--- config.mk ---
export PLATFORM = asap7
export DESIGN_NAME = activation_scheduler
export DESIGN_NICKNAME = d
export VERILOG_FILES = /design/src/rtl/activation_scheduler.sv
export SDC_FILE = /design/constraint.sdc
export NUM_CORES = 1
export LEC_CHECK = 0
export BUFFER_PORTS_ARGS = -buffer_cell BUFx2_ASAP7_75t_R
export CORE_AREA = 1 1 54.3 54.5
export CORNER = TC
export DETAILED_ROUTE_END_ITERATION = 6
export DIE_AREA = 0 0 55.3 55.5
export MAX_ROUTING_LAYER = M5
export PLACE_DENSITY = 0.46
export SYNTH_ARGS = -nofsm -noshare
export SYNTH_HDL_FRONTEND = slang
export SYNTH_SLANG_ARGS = --single-unit
export TNS_END_PERCENT = 10
--- constraint.sdc ---
# times in ps, capacitances in fF
create_clock -name clk -period 250 [get_ports clk]
set_input_delay 0 -clock clk [delete_from_list [all_inputs] [get_ports clk]]
set_output_delay 0 -clock clk [all_outputs]
set_load 1 [all_outputs]
--- src/rtl/activation_scheduler.sv ---
`default_nettype none
// ============================================================================
// Module   : activation_scheduler
// Brief    : Round-robin sharing of one ReLU stage among NUM_REQ requesters.
// Revision : 1.0
// ============================================================================
module activation_scheduler #(
    parameter int NUM_REQ = 2,
    parameter int LANES   = 10,
    parameter int DATA_W  = 32,
    parameter int CNT_W   = 16
) (
    input  logic                             clk,
    input  logic                             rst,
    input  logic [NUM_REQ-1:0]               req_valid,
    output logic [NUM_REQ-1:0]               req_ready,
    input  logic [NUM_REQ*LANES*DATA_W-1:0]  req_data,
    input  logic [NUM_REQ-1:0]               req_bypass,
    output logic [LANES*DATA_W-1:0]          act_in,
    output logic                             act_hold,
    input  logic [LANES*DATA_W-1:0]          act_out,
    output logic                             rsp_valid,
    input  logic                             rsp_ready,
    output logic [LANES*DATA_W-1:0]          rsp_data,
    output logic [$clog2(NUM_REQ)-1:0]       rsp_id,
    output logic [CNT_W-1:0]                 vec_count
);

    localparam int c_idw = $clog2(NUM_REQ);
    localparam int c_vw  = LANES * DATA_W;
    localparam logic [c_idw:0] c_num = (c_idw + 1)'(NUM_REQ);

    typedef enum logic [1:0] {
        ST_IDLE  = 2'd0,
        ST_ISSUE = 2'd1,
        ST_RESP  = 2'd2
    } state_t;

    state_t              r_state;
    state_t              w_state_nxt;
    logic [c_idw-1:0]    r_last;
    logic [c_idw-1:0]    r_id;
    logic                r_byp;
    logic [c_idw-1:0]    w_win;
    logic [c_idw:0]      w_sum;
    logic [NUM_REQ-1:0]  w_rot;
    logic                w_found;
    logic                w_window;
    logic                w_xfer;
    logic [c_vw-1:0]     w_sel_data;
    logic                w_sel_byp;

    assign w_window = (r_state == ST_IDLE) || ((r_state == ST_RESP) && rsp_ready);

    // Bit j of w_rot is requester (last+1+j) mod NUM_REQ, so the lowest set bit wins.
    assign w_rot = NUM_REQ'({req_valid, req_valid} >> ({1'b0, r_last} + (c_idw + 1)'(1)));

    always_comb begin
        w_found = 1'b0;
        w_sum   = '0;
        for (int j = 0; j < NUM_REQ; j++) begin
            if (!w_found && w_rot[j]) begin
                w_found = 1'b1;
                w_sum   = {1'b0, r_last} + (c_idw + 1)'(j + 1);
            end
        end
        if (w_sum >= c_num) begin
            w_sum = w_sum - c_num;
        end
        w_win = w_sum[c_idw-1:0];
    end

    assign w_xfer    = w_window && w_found;
    assign req_ready = w_xfer ? (NUM_REQ'(1) << w_win) : '0;

    always_comb begin
        w_sel_data = '0;
        w_sel_byp  = 1'b0;
        for (int r = 0; r < NUM_REQ; r++) begin
            if (w_win == c_idw'(r)) begin
                w_sel_data = req_data[r*c_vw +: c_vw];
                w_sel_byp  = req_bypass[r];
            end
        end
    end

    always_comb begin
        w_state_nxt = r_state;
        case (r_state)
            ST_IDLE:  if (w_xfer) w_state_nxt = ST_ISSUE;
            ST_ISSUE: w_state_nxt = ST_RESP;
            ST_RESP:  if (rsp_ready) w_state_nxt = w_xfer ? ST_ISSUE : ST_IDLE;
            default:  w_state_nxt = ST_IDLE;
        endcase
    end

    assign act_hold = (r_state != ST_ISSUE);

    always_ff @(posedge clk) begin
        if (!rst) begin
            r_state   <= ST_IDLE;
            r_last    <= c_idw'(NUM_REQ - 1);
            r_id      <= '0;
            r_byp     <= 1'b0;
            act_in    <= '0;
            rsp_valid <= 1'b0;
            rsp_data  <= '0;
            rsp_id    <= '0;
            vec_count <= '0;
        end else begin
            r_state <= w_state_nxt;
            if (w_xfer) begin
                act_in <= w_sel_data;
                r_byp  <= w_sel_byp;
                r_id   <= w_win;
                r_last <= w_win;
            end
            if (r_state == ST_ISSUE) begin
                rsp_data  <= r_byp ? act_in : act_out;
                rsp_id    <= r_id;
                rsp_valid <= 1'b1;
            end
            if ((r_state == ST_RESP) && rsp_ready) begin
                rsp_valid <= 1'b0;
                if (vec_count != {CNT_W{1'b1}}) begin
                    vec_count <= vec_count + CNT_W'(1);
                end
            end
        end
    end

endmodule
`default_nettype wire
==> flow_summary.ini, run 1 <==
[synth]
synthDistinctLibCells = 30
avgSynthCellArea_sq_um = 0.126
syn_inst = 3694
synth-seq-cells = 663
syn_nets = 4661
ys_seq_area_share_pct = 41.5
syn-cell-area_sq_um = 466
yosys_warnings = 1

[setup_path]
cp_max_fo = 9
path_buf_inv = 5
cp_slowest_cell = DFFHQNx3
slowest_delay_ps = 69
critPathKind = reg -> reg
end_kind = register
arrival_ps = 443
critPathLaunchType = register
crit_required_ps = 335
crit_chain = OA21x2 > OA211x2 > BUFx6f > BUFx24 > BUFx12f > BUFx6f > BUFx12f > AO222x2 > AND2x2
critPathTopFamily = buffers and inverters

[outcome]
violations = hold timing, slew limit, setup timing
status = complete, but fails checks

[global_route]
grt_pass1_vias = 45067
grt_use_total_pct = 13.8
grt_pass1_wl_microns = 37100
overflow = 0
grt_max_degree = 109

[sta]
finalCriticalPeriod_ps = 358
worst_slew_pin_slew_ps = 324
holdWs_ps = -18.4
min_period_over_period_pct = 143
hold_viol = 320
skew_ps = 13.2
relSlewSlack_pct = -1.13
drv_slew = 12
setup_viol = 665
max_freq_mhz = 2790
fin_ws_ps = -108
fin_setup_tns_ps = -46893
rsz0062_at_grt = true

[detailed_routing]
wl_m4_microns = 4390
wl_per_cell_microns = 3.57
dr.pass1.iters = 6
dr_wl_m3_microns = 13700
postRouteWirelength_microns = 30300
drc = 0
drt-initial-drc-count = 1345
ant_nets = 0
num_vias = 60108
drt-m2-wl_microns = 10500
highest_layer = M5
vias_per_cell = 7.06

[placement]
hpwl_microns = 23100
place_congestion = 0.723
io_buffers = 1627
dp_worst_setup_slack_ps = -70.9

[cts]
clock_latency_ps = 100
clkTransAtPathRegs_ps = 17
clock_path_buffers = 3
cts_sinks = 663
cts-root-buf = BUFx16f
h-tree-depth = 2
cts_tree = built
cts_made_buffers = 42

[cells_and_area]
drive_gt1_share_pct = 74.4
final_cell_mix = BUFx2, INVx1, DFFHQNx1
antenna_cells = 0
nets = 8853
area_delta_synth_final_pct = 77.9
fin_util_pct = 29.3
final_common_cell = BUFx2
nFillCells = 12394

[power_and_ir_drop]
ir_worst_vdd_mv = 7.38
leakage_nw = 788
power_density_nw_per_um2 = 12900

[floorplan]
fp.coreArea_sq_um = 2830
dieArea_sq_um = 3070
fp.dieW_microns = 55.3
initial_utilization_pct = 16.5
ioPinCount = 1628
rows = 197
die_h_microns = 55.5

[worst_hold_path]
hold_path_class = in -> reg

[flow_run]
cap_violations = 0
## registers in the layout, summed over array words and instances, names as in the netlist
signal     count
act_in       320
r_byp          1
r_id           1
r_last         1
r_state        2
rsp_data     320
rsp_id         1
rsp_valid      1
vec_count     16
## final timing paths
path / startpoint / end / slack [ps] / cells past startpoint
max: r_state[1] / act_in[163] / -108 / 9
min: req_data[84] / act_in[84] / -18 / 5
max reg2reg: r_state[1] / act_in[163] / -108 / 9
min reg2reg: rsp_valid / rsp_valid / 60 / 1
## Yosys cell counts (all sizes together)
cell type | number | share of area (%)
INV | 668 | 6.3
DFFHQN | 663 | 41
AO21 | 648 | 12
AND2 | 643 | 12
BUF | 359 | 6.0
OA211 | 326 | 8.2
AO222 | 321 | 12
AND3 | 12 | 0.23
OR4 | 7 | 0.15
OR3 | 6 | 0.11
NAND2 | 5 | 0.094
OR5 | 5 | 0.13
AOI21 | 4 | 0.10
NOR2 | 4 | 0.075
NOR3 | 4 | 0.14
OAI21 | 4 | 0.10
AO31 | 3 | 0.15
AOI211 | 3 | 0.11
AND5 | 2 | 0.050
NAND3 | 2 | 0.069
OR2 | 2 | 0.038
AND4 | 1 | 0.022
OA21 | 1 | 0.022
OA31 | 1 | 0.047
## through the flow
step | total power (W) | instance area, sq um | instances
finish | 0.0107 | 829 | 8509
floorplan | 0.00549 | 469 | 3694
global placement | 0.00654 | 599 | 5752
detailed placement | 0.00654 | 599 | 5752
CTS | 0.0102 | 717 | 7039
global route | 0.0109 | 829 | 8509
## tightest hold or removal path, stage by stage
cell,delay (ps)
BUFx2,16
BUFx2,18
BUFx2,17
AO222x2,26
AND2x2,18
## per-layer routing
| layer | vias up | GRT usage, % |
|---|---|---|
| M1 | 21134 | - |
| M2 | 31883 | 22.6 |
| M3 | 5896 | 19.8 |
| M4 | 1195 | 5.84 |
| M5 | 0 | 4.01 |
| M6 | 0 | - |
| M7 | - | - |
## what timing repair did
| item | CTS | global route |
|---|---|---|
| setup endpoints to repair | 671 | 669 |
| hold buffers | 1175 | 1419 |
| gates cloned | 14 | 25 |
| pin swaps | 6 | 3 |
| setup buffers | 24 | 26 |
| gates resized for setup | 79 | 55 |
| endpoints found under the hold margin | 662 | 487 |
## cell families (layout without fill, tap and decap cells)
| group | count (synthesis) | count (layout) | share of synthesized area, % |
|---|---|---|---|
| buffers and inverters | 1027 | 5249 | 12.2 |
| DFF | 663 | 663 | 41.5 |
| and+or+nand+nor | 693 | 693 | 13.4 |
| AOI/OAI and AO/OA | 1311 | 1311 | 32.9 |
## cell type report
cell class | instances | area (sq um) | area share (%)
Timing Repair Buffer | 4507 | 350 | 42.2
Sequential cell | 663 | 193 | 23.3
Tap cell | 593 | 17.3 | 2.09
Clock buffer | 66 | 22.4 | 2.70
Multi-Input combinational cell | 2004 | 216 | 26.1
Inverter | 668 | 29.3 | 3.53
Clock inverter | 8 | 1.04 | 0.125
## power by group
group	switching, W	total, W	internal [W]
clock network	0.00129	0.00330	0.00200
registers	0.0000775	0.00364	0.00356
logic	0.00163	0.00373	0.00209
total	0.00300	0.0107	0.00766
Note: power is estimated with default switching activity, not from simulation.
==> inputs of run 2 (changes only) <==
--- a/config.mk
+++ b/config.mk
@@ -10,6 +10,7 @@
 export CORNER = TC
 export DETAILED_ROUTE_END_ITERATION = 6
 export DIE_AREA = 0 0 55.3 55.5
+export HOLD_SLACK_MARGIN = 6.0
 export MAX_ROUTING_LAYER = M5
 export PLACE_DENSITY = 0.46
 export SYNTH_ARGS = -nofsm -noshare
==> run 2 against run 1 <==
The flow still finishes with violations (hold timing, slew limit, setup timing); critical path depth unchanged; global-route usage barely moved; clock power about the same.
==> flow_summary.ini, run 2 (synthesis results as in run 1) <==
[sta]
fin_setup_tns_ps = -48508
worst_slew_pin_slew_ps = 324
holdWs_ps = -17.6
rsz0062_at_grt = true
hold_viol = 321
drv_slew = 11
setup_viol = 665
finalCriticalPeriod_ps = 358
relSlewSlack_pct = -1.21
min_period_over_period_pct = 143
skew_ps = 13.8
max_freq_mhz = 2800
fin_ws_ps = -108

[setup_path]
critPathKind = reg -> reg
path_buf_inv = 5
cp_max_fo = 7
slowest_delay_ps = 69
critPathTopFamily = buffers and inverters
cp_slowest_cell = DFFHQNx3
crit_chain = OA21x2 > OA211x2 > BUFx6f > BUFx24 > BUFx12f > BUFx3 > BUFx6f > AO222x2 > AND2x2
cpMostUsedCell = BUFx6f
critPathLaunchType = register
arrival_ps = 442
crit_required_ps = 335
end_kind = register
worst-r2r-setup-slack_ps = -108

[power_and_ir_drop]
leakage_nw = 788
ir_worst_vdd_mv = 7.42
power_density_nw_per_um2 = 12900

[global_route]
grt_use_total_pct = 13.8
overflow = 0
grt_pass1_vias = 45067
grt_max_degree = 109
grt_pass1_wl_microns = 37100

[detailed_routing]
wl_per_cell_microns = 3.58
dr_wl_m3_microns = 13700
drc = 0
wl_m4_microns = 4430
ant_nets = 0
drt-initial-drc-count = 1368
dr.pass1.iters = 4
drt-m2-wl_microns = 10500
vias_per_cell = 7.07
num_vias = 60183
postRouteWirelength_microns = 30400

[cts]
clock_latency_ps = 100
cts-root-buf = BUFx16f
cts_made_buffers = 42
cts_sinks = 663
h-tree-depth = 2
cts_tree = built
clock_path_buffers = 3
clkTransAtPathRegs_ps = 18

[worst_hold_path]
hold_path_class = in -> reg

[placement]
place_congestion = 0.723
io_buffers = 1627
hpwl_microns = 23100

[outcome]
status = complete, but fails checks
violations = hold timing, slew limit, setup timing

[cells_and_area]
antenna_cells = 0
nets = 8854
nFillCells = 12330
top_regs = act_in: 320 flops, rsp_data: 320 flops, vec_count: 16 flops
drive_gt1_share_pct = 74.4
final_common_cell = BUFx2
final_cell_mix = BUFx2, INVx1, DFFHQNx1
area_delta_synth_final_pct = 77.9

[floorplan]
ioPinCount = 1628
fp.dieW_microns = 55.3
fp.coreArea_sq_um = 2830
rows = 197
initial_utilization_pct = 16.5
die_h_microns = 55.5
dieArea_sq_um = 3070

[flow_run]
cap_violations = 0
run 2: cell type report:
class | instances | area, sq um | share of cell area (%)
flip-flops and latches | 663 | 193 | 23.3
clock inverters | 8 | 1.04 | 0.125
clock buffers | 66 | 22.4 | 2.70
repair buffers | 4508 | 350 | 42.2
well taps | 593 | 17.3 | 2.09
inverters | 668 | 29.3 | 3.53
multi-input cells | 2004 | 216 | 26.1
run 2: worst paths after layout:
| kind | start | end | cells past startpoint |
|---|---|---|---|
| setup / recovery | r_state[1] | act_in[134] | 9 |
| hold / removal | req_data[118] | act_in[118] | 5 |
| setup reg to reg | r_state[1] | act_in[134] | 9 |
| hold reg to reg | rsp_valid | rsp_valid | 1 |
run 2: power by group:
group | total [W] | leakage (nW) | switching (W) | internal (W)
Sequential | 0.00364 | 149 | 0.0000778 | 0.00356
Clock | 0.00329 | 36.9 | 0.00129 | 0.00200
Combinational | 0.00373 | 602 | 0.00164 | 0.00210
run 2: stage by stage:
step | instance area, sq um | power [W] | cells | utilization, % | setup slack, ps
floorplan | 469 | 0.00549 | 3694 | - | -20.7
global placement | 599 | 0.00654 | 5752 | 21.2 | -75.4
detailed placement | 599 | 0.00654 | 5752 | 21.2 | -70.9
CTS | 717 | 0.0102 | 7039 | 25.3 | -85.0
global route | 829 | 0.0109 | 8510 | 29.3 | -110
finish | 829 | 0.0107 | 8510 | 29.3 | -108
run 2: worst min-delay path, cell delays in order:
cell and delay, ps:
BUFx2 17, BUFx2 18, BUFx2 17, AO222x2 27, AND2x2 18
run 2: layer usage:
metal  vias up  global-route usage, %  part of all wire, %
M5           0                   4.01                  5.9
M2       31945                   22.5                   35
M1       21136                      -                    -
M7           -                      -                    0
M4        1197                   5.83                   15
M6           0                      -                    0
M3        5905                   19.8                   45
run 2: timing repair:
item | in CTS | in global routing
gates cloned | 14 | 25
pin swaps | 6 | 3
hold endpoints to repair | 662 | 589
setup endpoints to repair | 671 | 669
gates resized for setup | 79 | 55
hold buffers | 1175 | 1420
setup buffers | 24 | 26
